## src/rtl/pot_scan_sched.sv

```systemverilog
// pot_scan_sched: round-robin ADC128S scheduler for the six equalizer pots.
// Define POT_SMOOTH_EN to low-pass each stored sample with a 1/4 IIR step.
module pot_scan_sched #(
    parameter logic [15:0] ROUND_CYC = 16'd4096,
    parameter logic [11:0] TMO_CYC   = 12'd1024,
    parameter logic [11:0] GAIN_RST  = 12'h800
) (
    input  logic        clk,
    input  logic        rst,
    output logic        strt_cnv,
    output logic [2:0]  chnnl,
    input  logic        cnv_cmplt,
    input  logic [11:0] res,
    output logic [11:0] POT_LP,
    output logic [11:0] POT_B1,
    output logic [11:0] POT_B2,
    output logic [11:0] POT_B3,
    output logic [11:0] POT_HP,
    output logic [11:0] VOLUME,
    output logic        round_done,
    output logic        tmo_err
);

    typedef enum logic [2:0] {
        S_IDLE,
        S_REQ,
        S_WAIT,
        S_STORE,
        S_NEXT
    } state_t;

    state_t      state_q;
    logic [15:0] rnd_q;
    logic [15:0] rnd_d;
    logic        rnd_tc;
    logic [11:0] tmo_q;
    logic [11:0] tmo_d;
    logic        tmo_hit;
    logic [2:0]  slot_q;
    logic [2:0]  slot_d;
    logic [2:0]  chnnl_q;
    logic [11:0] res_q;
    logic [11:0] pot_q [6];
    logic [11:0] cur;
    logic [11:0] upd_d;
    logic        strt_q;
    logic        done_q;
    logic        err_q;

`ifdef POT_SMOOTH_EN
    logic [5:0]         seeded_q;
    logic signed [12:0] diff;
    logic signed [12:0] step;
`endif

    // Slot order LP, B1, B2, B3, HP, VOL mapped onto the board's ADC channels
    function automatic logic [2:0] ch_of(input logic [2:0] s);
        case (s)
            3'd0:    return 3'd1;
            3'd1:    return 3'd0;
            3'd2:    return 3'd4;
            3'd3:    return 3'd2;
            3'd4:    return 3'd3;
            3'd5:    return 3'd7;
            default: return 3'd1;
        endcase
    endfunction

    always_comb begin
        rnd_tc  = (rnd_q == ROUND_CYC - 16'd1);
        rnd_d   = rnd_tc ? 16'd0 : rnd_q + 16'd1;
        tmo_hit = (tmo_q == TMO_CYC - 12'd1);
        tmo_d   = tmo_q + 12'd1;
        slot_d  = slot_q + 3'd1;
        cur     = pot_q[slot_q];
`ifdef POT_SMOOTH_EN
        diff  = $signed({1'b0, res_q}) - $signed({1'b0, cur});
        step  = diff >>> 2;
        upd_d = seeded_q[slot_q] ? cur + step[11:0] : res_q;
`else
        upd_d = res_q;
`endif
    end

    always_ff @(posedge clk) begin
        if (rst) begin
            state_q  <= S_IDLE;
            rnd_q    <= 16'd0;
            tmo_q    <= 12'd0;
            slot_q   <= 3'd0;
            chnnl_q  <= 3'd1;
            res_q    <= 12'd0;
            strt_q   <= 1'b0;
            done_q   <= 1'b0;
            err_q    <= 1'b0;
            pot_q[0] <= GAIN_RST;
            pot_q[1] <= GAIN_RST;
            pot_q[2] <= GAIN_RST;
            pot_q[3] <= GAIN_RST;
            pot_q[4] <= GAIN_RST;
            pot_q[5] <= 12'h000;
`ifdef POT_SMOOTH_EN
            seeded_q <= 6'd0;
`endif
        end else begin
            // Timer free-runs; a start missed while busy is simply dropped
            rnd_q  <= rnd_d;
            strt_q <= 1'b0;
            done_q <= 1'b0;
            unique case (state_q)
                S_IDLE: begin
                    if (rnd_tc) begin
                        slot_q  <= 3'd0;
                        chnnl_q <= ch_of(3'd0);
                        tmo_q   <= 12'd0;
                        strt_q  <= 1'b1;
                        state_q <= S_REQ;
                    end
                end
                S_REQ: begin
                    tmo_q   <= tmo_d;
                    state_q <= S_WAIT;
                end
                S_WAIT: begin
                    if (cnv_cmplt) begin
                        res_q   <= res;
                        state_q <= S_STORE;
                    end else if (tmo_hit) begin
                        err_q   <= 1'b1;
                        state_q <= S_NEXT;
                    end else begin
                        tmo_q <= tmo_d;
                    end
                end
                S_STORE: begin
                    pot_q[slot_q] <= upd_d;
`ifdef POT_SMOOTH_EN
                    seeded_q[slot_q] <= 1'b1;
`endif
                    state_q <= S_NEXT;
                end
                S_NEXT: begin
                    if (slot_q == 3'd5) begin
                        done_q  <= 1'b1;
                        state_q <= S_IDLE;
                    end else begin
                        slot_q  <= slot_d;
                        chnnl_q <= ch_of(slot_d);
                        tmo_q   <= 12'd0;
                        strt_q  <= 1'b1;
                        state_q <= S_REQ;
                    end
                end
                default: state_q <= S_IDLE;
            endcase
        end
    end

    assign strt_cnv   = strt_q;
    assign chnnl      = chnnl_q;
    assign round_done = done_q;
    assign tmo_err    = err_q;
    assign POT_LP     = pot_q[0];
    assign POT_B1     = pot_q[1];
    assign POT_B2     = pot_q[2];
    assign POT_B3     = pot_q[3];
    assign POT_HP     = pot_q[4];
    assign VOLUME     = pot_q[5];

endmodule

```

## config.mk

```make
export PLATFORM = ihp-sg13g2
export DESIGN_NAME = pot_scan_sched
export DESIGN_NICKNAME = d
export VERILOG_FILES = /design/src/rtl/pot_scan_sched.sv
export SDC_FILE = /design/constraint.sdc
export NUM_CORES = 1
export LEC_CHECK = 0
export ABC_AREA = 1
export BUFFER_PORTS_ARGS = -buffer_cell sg13g2_buf_2
export CELL_PAD_IN_SITES_DETAIL_PLACEMENT = 1
export CELL_PAD_IN_SITES_GLOBAL_PLACEMENT = 1
export CORE_ASPECT_RATIO = 0.8
export CORE_MARGIN = 22
export CORE_UTILIZATION = 48
export CTS_CLUSTER_SIZE = 7
export DETAILED_ROUTE_END_ITERATION = 7
export PLACE_DENSITY_LB_ADDON = 0.3
export SYNTH_ARGS = -nofsm -noshare
export SYNTH_HDL_FRONTEND = slang
export SYNTH_SLANG_ARGS = --single-unit
export TNS_END_PERCENT = 20
```

## constraint.sdc

```tcl
create_clock -name clk -period 3.2 [get_ports clk]
set_input_delay 0.64 -clock clk [delete_from_list [all_inputs] [get_ports clk]]
set_output_delay 0.64 -clock clk [all_outputs]
set_load 0.05 [all_outputs]
```

==> results.json, run 1 <==
{
  "portion_of_the_clock_cycle_consumed_by_the_worst_path_in_the_final_layout": 0.681,
  "tritoncts_clock_tree": "done",
  "cts.reportedPaths.clkPinSlew_ns": 0.02,
  "num_rows": 33,
  "ir_worst_vdd_uv": 5170,
  "cts_sinks": 124,
  "ys.flop_type": "dfrbpq_1",
  "routed-wl-metal3_um": 10500,
  "post_synth_instance_area_mm2": 0.00987,
  "slew_headroom": 0.877,
  "post_dp_cell_area_mm2": 0.0116,
  "drt_drc_violations_left": 0,
  "final.min_clock_period_ns": 2.18,
  "worst-path-max-fanout": 8,
  "cts.repair_timing.setup_buffer_count": 0,
  "syn_avg_cell_area_um2": 16.6,
  "drt-metal2-wl_um": 14500,
  "via_count_of_the_first_global_routing_pass": 5276,
  "synthDominantCellAreaShare": 0.615,
  "cts_root_buffer": "buf_8",
  "setup_viol": 0,
  "power-per-cell-area_mw_per_mm2": 338,
  "grt_setup_unrepaired": "no",
  "biggest_area_contributors_in_the_synthesized_netlist": "dfrbpq_1 62%, nand2_1 8.7%, o21ai_1 7.8%",
  "yosys_warnings": 1,
  "vias_per_inst": 5.67,
  "tns_ns": 0,
  "design_area_mm2": 0.0131,
  "cts_resized": 0,
  "finalWorstSetupSlack_ns": 1.02,
  "post-synth-top-count-cell": "dfrbpq_1",
  "drv_fanout": 1,
  "fin_cells": 867,
  "tap_cells": 0,
  "gp_routability_congestion": 0.533,
  "finalNetCount": 880,
  "cts_hold_buf": 0,
  "post-place-ws_ns": 1.25,
  "antenna_found_initial": 0,
  "dp_hpwl_um": 16800,
  "floorplan.die.width_um": 204,
  "arrival_time_reported_for_the_critical_path_endpoint_ns": 2.42,
  "critical_path.startpoint_type": "flip-flop",
  "grt_first_pass_wirelength_um": 39400,
  "global_route_overflow": 0,
  "drt_wl_total_um": 25600,
  "setup.worst_path.class": "flip-flop to flip-flop",
  "hold_viol": 0,
  "port-buffer-count": 92,
  "floorplan.die_area_mm2": 0.0352,
  "fillCellCount": 1307,
  "grt_use_total": 0.0999,
  "core_area_mm2": 0.0199,
  "worst_hold_path_type": "flip-flop to flip-flop",
  "synth_top_cell_by_area": "dfrbpq_1",
  "synth-seq-cells": 124,
  "tightestPinTransition_ns": 0.309,
  "initial_core_util": 0.495,
  "post_synth_inst_count": 593,
  "cts_made_buffers": 49,
  "final_slew_viol_count": 0,
  "drt-pass1-iter-count": 4,
  "insertion_delay_ns": 0.36,
  "drt-initial-drc-count": 273,
  "ys_top_cells_by_count": "124 x dfrbpq_1, 119 x nand2_1, 85 x o21ai_1",
  "clockBufferDepth": 3,
  "via_count": 4914,
  "die-height_um": 172,
  "ys_seq_area_frac": 0.615,
  "cap_viol_max_count": 0,
  "outcome": "finished with violations",
  "ctsHtreeMaxLevel": 5,
  "drive_gt1_frac": 0.198,
  "cp.required_ns": 3.44,
  "total_leakage_power_nw": 409,
  "avgRoutedWirePerCell_um": 29.6,
  "dpl.cell_count": 814,
  "route.antenna.remaining_nets": 0,
  "timing.critical_path.to_type": "flip-flop",
  "violations": "max-fanout violations",
  "syn2layout_area_growth_pct": 33.1,
  "timing.clock.skew_ns": 0.00499,
  "insertedDiodeCount": 0,
  "fmaxAchievable_ghz": 0.459,
  "io_pins": 93,
  "dr_wl_metal4_um": 707,
  "largest_net_degree_at_the_start_of_global_routing": 17,
  "synth_cell_types": 25
}
==> critical path, stage by stage, from the launching register on <==
cell and delay (ns):
dfrbpq_1 0.23, nand3_1 0.19, nor3_2 0.20, nand4_1 0.26
nor3_2 0.21, nand4_1 0.27, nand2_2 0.16, nand2_2 0.11
inv_4 0.05, buf_1 0.23, nor2_2 0.07, nor2_2 0.07
==> cell type report <==
| type | instances | area [um2] | area share |
|---|---|---|---|
| clock buffers | 49 | 1500 | 0.114 |
| inverters | 69 | 381 | 0.0290 |
| tie cells | 124 | 900 | 0.0685 |
| flip-flops and latches | 124 | 6070 | 0.462 |
| clock inverters | 4 | 21.8 | 0.00166 |
| multi-input cells | 379 | 3240 | 0.246 |
| repair buffers | 118 | 1020 | 0.0779 |
==> registers in the layout, summed over array words and instances, names as in the netlist <==
name,flops
chnnl,3
pot_q,72
res_q,12
rnd_q,16
round_done,1
slot_q,3
state_q,3
strt_cnv,1
tmo_err,1
tmo_q,12
==> cells by family after synthesis <==
| group | synth area share |
|---|---|
| other | 0.000735 |
| AOI/OAI and AO/OA | 0.106 |
| DFF | 0.615 |
| buffers and inverters | 0.0559 |
| and+or+nand+nor | 0.222 |
==> layout by cell type (no fill, tap or decap), types with 16 or more instances in the layout <==
cell type	netlist	final
nor2_2	20	20
buf_2	1	92
nor3_1	22	22
buf_8	1	33
nand2_1	119	119
a21oi_1	23	23
buf_16	0	16
nor2_1	48	48
dfrbpq_1	124	124
inv_1	68	72
buf_1	17	26
o21ai_1	85	85
nand3_1	31	31
tiehi	1	124
==> per-stage QoR <==
stage | hold WS [ns] | util | total power [W]
after floorplan | 0.260 | - | 0.00230
after global placement | 0.269 | 0.583 | 0.00233
after detailed placement | 0.281 | 0.583 | 0.00234
after CTS | 0.290 | 0.659 | 0.00443
after global routing | 0.305 | 0.659 | 0.00455
final | 0.291 | 0.659 | 0.00444
==> power by group <==
part	switching, W	internal, W
logic	0.000136	0.0000522
clock network	0.000611	0.00148
registers	0.0000180	0.00214
==> layer usage <==
layer / up-vias / track usage / share of wire
Metal1: 2445 / - / -
Metal4: 2 / 0.00325 / 0.028
Metal3: 114 / 0.144 / 0.41
Metal5: - / 0 / 0.000039
Metal2: 2353 / 0.270 / 0.56
==> worst paths after layout <==
kind	slack (ns)	depth (start not counted)	end	from
worst min register to register	0.29	2	pot_q[4][2]	pot_q[4][2]
worst max-delay path	1.02	11	tmo_q[1]	rnd_q[0]
worst min-delay path	0.29	2	pot_q[4][2]	pot_q[4][2]
worst max register to register	1.02	11	tmo_q[1]	rnd_q[0]
Note: power is estimated with default switching activity, not from simulation.
==> run 2, diff against run 1 <==
--- a/config.mk
+++ b/config.mk
@@ -5,13 +5,13 @@
 export SDC_FILE = /design/constraint.sdc
 export NUM_CORES = 1
 export LEC_CHECK = 0
-export ABC_AREA = 1
+export ABC_AREA = 0
 export BUFFER_PORTS_ARGS = -buffer_cell sg13g2_buf_2
 export CELL_PAD_IN_SITES_DETAIL_PLACEMENT = 1
 export CELL_PAD_IN_SITES_GLOBAL_PLACEMENT = 1
 export CORE_ASPECT_RATIO = 0.8
 export CORE_MARGIN = 22
-export CORE_UTILIZATION = 48
+export CORE_UTILIZATION = 46
 export CTS_CLUSTER_SIZE = 7
 export DETAILED_ROUTE_END_ITERATION = 7
 export PLACE_DENSITY_LB_ADDON = 0.3
==> constraint.sdc (replaced) <==
create_clock -name clk -period 2.25 [get_ports clk]
set_input_delay 0.45 -clock clk [delete_from_list [all_inputs] [get_ports clk]]
set_output_delay 0.45 -clock clk [all_outputs]
set_load 0.05 [all_outputs]
==> run 2 against run 1 <==
The run still ends with max-fanout violations unresolved; wire length is 5.9% lower; via count is 1.7% lower; die area is 8.2% higher; first-iteration DRC count is 9.5% lower; clock power is 41% higher; worst setup slack worse by 0.46 ns; sequential cell count stayed put; largest power group unchanged.
==> results.json, run 2 <==
{
  "outcome": "finished with violations",
  "violations": "max-fanout violations",
  "finalNetCount": 877,
  "synth-seq-cells": 124,
  "tightestPinTransition_ns": 0.498,
  "ys_top_cells_by_count": "124 x dfrbpq_1, 98 x nand2_1, 64 x nand2b_1",
  "grt_setup_unrepaired": "no",
  "synth_top_cell_by_area": "dfrbpq_1",
  "number_of_flip_flops_in_the_largest_register": 72,
  "num_rows": 35,
  "total_leakage_power_nw": 539,
  "cts_made_buffers": 49,
  "post-synth-top-count-cell": "dfrbpq_1",
  "drv_fanout": 1,
  "hold_path_startpoint": "res[6]",
  "drt-pass1-iter-count": 4,
  "drive_gt1_frac": 0.176,
  "clockBufferDepth": 3,
  "ctsHtreeMaxLevel": 5,
  "setup_viol": 0,
  "die-height_um": 179,
  "timing.critical_path.to_type": "flip-flop",
  "reg2reg_from": "state_q[1]",
  "drt_drc_violations_left": 0,
  "core_area_mm2": 0.0223,
  "floorplan.die_area_mm2": 0.0381,
  "dr_wl_metal4_um": 647,
  "hold_ws_ns": 0.262,
  "vias_per_inst": 5.59,
  "worst-path-max-fanout": 8,
  "syn_avg_cell_area_um2": 17.4,
  "route.antenna.remaining_nets": 0,
  "final_slew_viol_count": 0,
  "biggest_area_contributors_in_the_synthesized_netlist": "dfrbpq_1 58%, nand2_1 6.8%, nand2b_1 5.5%",
  "cts_hold_buf": 0,
  "arrival_time_reported_for_the_critical_path_endpoint_ns": 1.91,
  "timing.clock.skew_ns": 0.00511,
  "cts_sinks": 124,
  "antenna_found_initial": 0,
  "tns_ns": 0,
  "cts_root_buffer": "buf_8",
  "insertedDiodeCount": 0,
  "post_synth_inst_count": 602,
  "drt-initial-drc-count": 247,
  "grt_use_total": 0.0867,
  "portion_of_the_clock_cycle_consumed_by_the_worst_path_in_the_final_layout": 0.752,
  "hold_viol": 0,
  "cts_resized": 0,
  "cap_viol_max_count": 0,
  "synthDominantCellAreaShare": 0.579,
  "insertion_delay_ns": 0.36,
  "initial_core_util": 0.470,
  "gp_routability_congestion": 0.516,
  "cp.required_ns": 2.47,
  "ys_seq_area_frac": 0.579,
  "io_pins": 93,
  "critical_path.startpoint_type": "flip-flop",
  "drt_wl_total_um": 24100,
  "final.min_clock_period_ns": 1.69,
  "synth_cell_types": 33,
  "post_synth_instance_area_mm2": 0.0105,
  "via_count": 4832,
  "yosys_warnings": 1,
  "core_util_final": 0.607,
  "timing.critical_path.from": "state_q[1]",
  "finalWorstSetupSlack_ns": 0.558,
  "port-buffer-count": 92,
  "syn2layout_area_growth_pct": 29.1,
  "largest_net_degree_at_the_start_of_global_routing": 17,
  "cts.repair_timing.setup_buffer_count": 0,
  "worst_hold_path_type": "input port to flip-flop",
  "post-place-ws_ns": 0.538,
  "routed-wl-metal3_um": 10100,
  "regMostFlops": "pot_q",
  "tritoncts_clock_tree": "done",
  "setup.worst_path.class": "flip-flop to flip-flop",
  "slew_headroom": 0.802,
  "ys.flop_type": "dfrbpq_1",
  "fmaxAchievable_ghz": 0.591,
  "mostFrequentLayoutCells": "124 x dfrbpq_1, 124 x tiehi, 98 x nand2_1",
  "floorplan.die.width_um": 213,
  "drt-metal2-wl_um": 13400,
  "avgRoutedWirePerCell_um": 27.9,
  "dp_hpwl_um": 17400,
  "tap_cells": 0,
  "global_route_overflow": 0,
  "via_count_of_the_first_global_routing_pass": 5190,
  "reg_top3": "pot_q: 72 flops, rnd_q: 16 flops",
  "grt_first_pass_wirelength_um": 37400,
  "power-per-cell-area_mw_per_mm2": 452,
  "cts.reportedPaths.clkPinSlew_ns": 0.02,
  "ir_worst_vdd_uv": 5120
}
[run 2: cell types whose count changed after synthesis, moves of 12 or more]
| cell | previous run | this run |
|---|---|---|
| a21o_1 | 0 | 12 |
| nor2_1 | 48 | 26 |
| nand3_1 | 31 | 10 |
| nor2_2 | 20 | 3 |
| nand2_1 | 119 | 98 |
| buf_2 | 1 | 13 |
| inv_1 | 68 | 21 |
| o21ai_1 | 85 | 59 |
| nand2b_1 | 5 | 64 |
| a21oi_1 | 23 | 44 |
[run 2: path summary, 6_finish.rpt]
kind	endpoint	slack, ns	cells after the start
max	pot_q[0][4]	0.56	8
max reg2reg	pot_q[0][4]	0.56	8
min reg2reg	chnnl[0]	0.28	2
min	res_q[6]	0.26	3
[run 2: per-layer routing]
metal   global-route usage  part of all wire
Metal5                   0                 0
Metal4                   0             0.027
Metal3               0.130              0.42
Metal2               0.230              0.55
[run 2: through the flow]
step	instance area [um2]	cells	total power [W]
after CTS	13500	864	0.00612
after detailed placement	12000	811	0.00318
final	13500	864	0.00612
after global placement	12000	811	0.00318
after floorplan	11400	725	0.00315
after global routing	13500	864	0.00627
[run 2: worst max-delay path: stages, from the launching register on]
cell and delay [ns]:
dfrbpq_1 0.18, buf_1 0.17, nand3b_1 0.12, buf_1 0.14, or3_1 0.22, nor2b_1 0.28, buf_1 0.24, nand2_1 0.12
o21ai_1 0.08
[run 2: report_power, final]
group / switching (W) / total [W] / internal [W]
clock: 0.000842 / 0.00295 / 0.00211
combinational: 0.000104 / 0.000158 / 0.0000543
sequential: 0.0000166 / 0.00301 / 0.00299
total: 0.000962 / 0.00612 / 0.00516
[run 2: cell families after synthesis]
family | synth area share
compound gates | 0.126
xor+xnor | 0.0235
buf+inv | 0.0632
flops | 0.579
other cells | 0.000692
simple gates | 0.207
[run 2: layout make-up]
type	count	area (um2)
fill	1452	8750
timing repair buffer	139	1180
clock inverter	4	21.8
multi-input combinational	402	3740
tie	124	900
inverter	22	122
clock buffer	49	1500
sequential	124	6070
==> run 3, diff against run 2 <==
--- a/config.mk
+++ b/config.mk
@@ -11,7 +11,7 @@
 export CELL_PAD_IN_SITES_GLOBAL_PLACEMENT = 1
 export CORE_ASPECT_RATIO = 0.8
 export CORE_MARGIN = 22
-export CORE_UTILIZATION = 46
+export CORE_UTILIZATION = 41
 export CTS_CLUSTER_SIZE = 7
 export DETAILED_ROUTE_END_ITERATION = 7
 export PLACE_DENSITY_LB_ADDON = 0.3
==> constraint.sdc (replaced) <==
create_clock -name clk -period 1.4 [get_ports clk]
set_input_delay 0.28 -clock clk [delete_from_list [all_inputs] [get_ports clk]]
set_output_delay 0.28 -clock clk [all_outputs]
set_load 0.05 [all_outputs]
==> run 3 against run 2 <==
The run still ends with max-fanout violations unresolved; global-route usage shrank 0.71 points; critical endpoint is now pot_q[1][1]; sequential cell count is the same; final area rose by 1.9%; first-iteration DRC count increased by 6.5%; worst setup slack worse by 0.48 ns; cell count rose by 2.5%; non-clock buffer count grew 22; hold slack worse by 0.17 ns; largest cell class unchanged; die area rose by 9.4%; largest power group unchanged; via count up 0.91%; sequential share of layout area is 0.80 points lower; sequential power rose by 61%.
==> results.json, run 3 (synthesis results as in run 2) <==
{
  "outcome": "finished with violations",
  "violations": "max-fanout violations",
  "drv_fanout": 1,
  "grt_use_total": 0.0796,
  "mostFrequentLayoutCells": "124 x tiehi, 121 x dfrbpq_1, 101 x buf_2",
  "drt-initial-drc-count": 263,
  "ff_latch_area_mm2": 0.00608,
  "drive_gt1_frac": 0.194,
  "portion_of_the_clock_cycle_consumed_by_the_worst_path_in_the_final_layout": 0.947,
  "hold_ws_ns": 0.0906,
  "port-buffer-count": 92,
  "total_leakage_power_nw": 692,
  "clockBufferDepth": 3,
  "hold_viol": 0,
  "grt_setup_unrepaired": "yes",
  "drt_wl_total_um": 24400,
  "syn2layout_area_growth_pct": 31.6,
  "avgRoutedWirePerCell_um": 27.5,
  "cap_viol_max_count": 0,
  "vias_per_inst": 5.50,
  "cts_sinks": 124,
  "setup.worst_path.class": "flip-flop to flip-flop",
  "global_route_overflow": 0,
  "reg_top3": "pot_q: 72 flops, rnd_q: 16 flops",
  "drt_drc_violations_left": 0,
  "gp_routability_congestion": 0.530,
  "slew_headroom": 0.887,
  "tap_cells": 0,
  "regMostFlops": "pot_q",
  "number_of_flip_flops_in_the_largest_register": 72,
  "fmaxAchievable_ghz": 0.755,
  "post_dp_cell_area_mm2": 0.0122,
  "core_area_mm2": 0.0250,
  "final.min_clock_period_ns": 1.33,
  "finalNetCount": 899,
  "setup_viol": 0,
  "dp_hpwl_um": 18200,
  "arrival_time_reported_for_the_critical_path_endpoint_ns": 1.55,
  "worst_hold_path_type": "input port to flip-flop",
  "antenna_found_initial": 0,
  "timing.clock.skew_ns": 0.00506,
  "power-per-cell-area_mw_per_mm2": 714,
  "io_pins": 93,
  "drt-pass1-iter-count": 4,
  "design_area_mm2": 0.0138,
  "fillCellCount": 1669,
  "tightestPinTransition_ns": 0.283,
  "layout.cells.most_common": "tiehi",
  "initial_core_util": 0.420,
  "grt_first_pass_wirelength_um": 37300,
  "floorplan.die.width_um": 223,
  "final_slew_viol_count": 0,
  "floorplan.die_area_mm2": 0.0417,
  "num_rows": 37,
  "cp.required_ns": 1.63,
  "die-height_um": 187,
  "multi_input_area_mm2": 0.00376,
  "via_count": 4876,
  "largest_net_degree_at_the_start_of_global_routing": 17,
  "via_count_of_the_first_global_routing_pass": 5240,
  "route.antenna.remaining_nets": 0,
  "insertedDiodeCount": 0,
  "cts_made_buffers": 49,
  "cts_root_buffer": "buf_8",
  "ir_worst_vdd_uv": 21600,
  "cts.reportedPaths.clkPinSlew_ns": 0.02,
  "post-layout-total-power_w": 0.00986,
  "tritoncts_clock_tree": "done",
  "timing.critical_path.to_type": "flip-flop",
  "ctsHtreeMaxLevel": 5,
  "worst-path-max-fanout": 7,
  "insertion_delay_ns": 0.36,
  "critical_path.startpoint_type": "flip-flop"
}
run 3: cell types whose count changed in the layout (fill, tap and decap cells not counted), moves of 2 or more:
| cell | before | now |
|---|---|---|
| buf_8 | 33 | 35 |
| buf_1 | 47 | 55 |
| buf_4 | 0 | 3 |
| dfrbpq_2 | 0 | 3 |
| dfrbpq_1 | 124 | 121 |
| buf_2 | 92 | 101 |
run 3: power by group:
group / total [W] / switching [W] / internal, W
logic: 0.000266 / 0.000168 / 0.0000981
registers: 0.00484 / 0.0000309 / 0.00481
clock network: 0.00475 / 0.00136 / 0.00339
total: 0.00986 / 0.00156 / 0.00830
run 3: worst max-delay path, stage by stage (launching register included):
cell	delay, ns
dfrbpq_1	0.26
nand3b_1	0.15
buf_1	0.19
buf_1	0.15
nor3_2	0.23
nand2_1	0.12
a21oi_1	0.09
run 3: final timing paths:
check                           startpoint     endpoint  slack (ns)  cells past startpoint
worst min register to register    rnd_q[0]     rnd_q[0]        0.29                      1
worst max register to register  state_q[1]  pot_q[1][1]        0.07                      6
worst max-delay path            state_q[1]  pot_q[1][1]        0.07                      6
worst min-delay path                res[7]     res_q[7]        0.09                      3
run 3: final cells by class:
cell class / count / share of cell area
Sequential cell: 124 / 0.441
Clock inverter: 4 / 0.00158
Multi-Input combinational cell: 402 / 0.273
Tie cell: 124 / 0.0652
Inverter: 22 / 0.00881
Timing Repair Buffer: 161 / 0.102
Clock buffer: 49 / 0.109
run 3: repair_timing:
| action | CTS | global route |
|---|---|---|
| setup endpoints to repair | 0 | 32 |
| hold buffers | 0 | 0 |
| gates resized for setup | 0 | 12 |
| setup buffers | 0 | 4 |
run 3: stage by stage:
step                      setup slack [ns]   util  instances  TNS, ns
final                               0.0748  0.553        886        0
after floorplan                      0.160      -        725        0
after global placement              0.0819  0.488        829        0
after detailed placement            0.0280  0.488        829        0
after CTS                           0.0167  0.549        882        0
after global routing               -0.0396  0.553        886  -0.0950
run 3: routing by layer:
layer,part of all wire,GRT usage,up-vias,routed length (um)
Metal5,0.00053,0,-,13
Metal4,0.021,0,4,502
Metal3,0.43,0.124,90,10400
Metal2,0.55,0.204,2235,13400
Metal1,-,-,2547,-
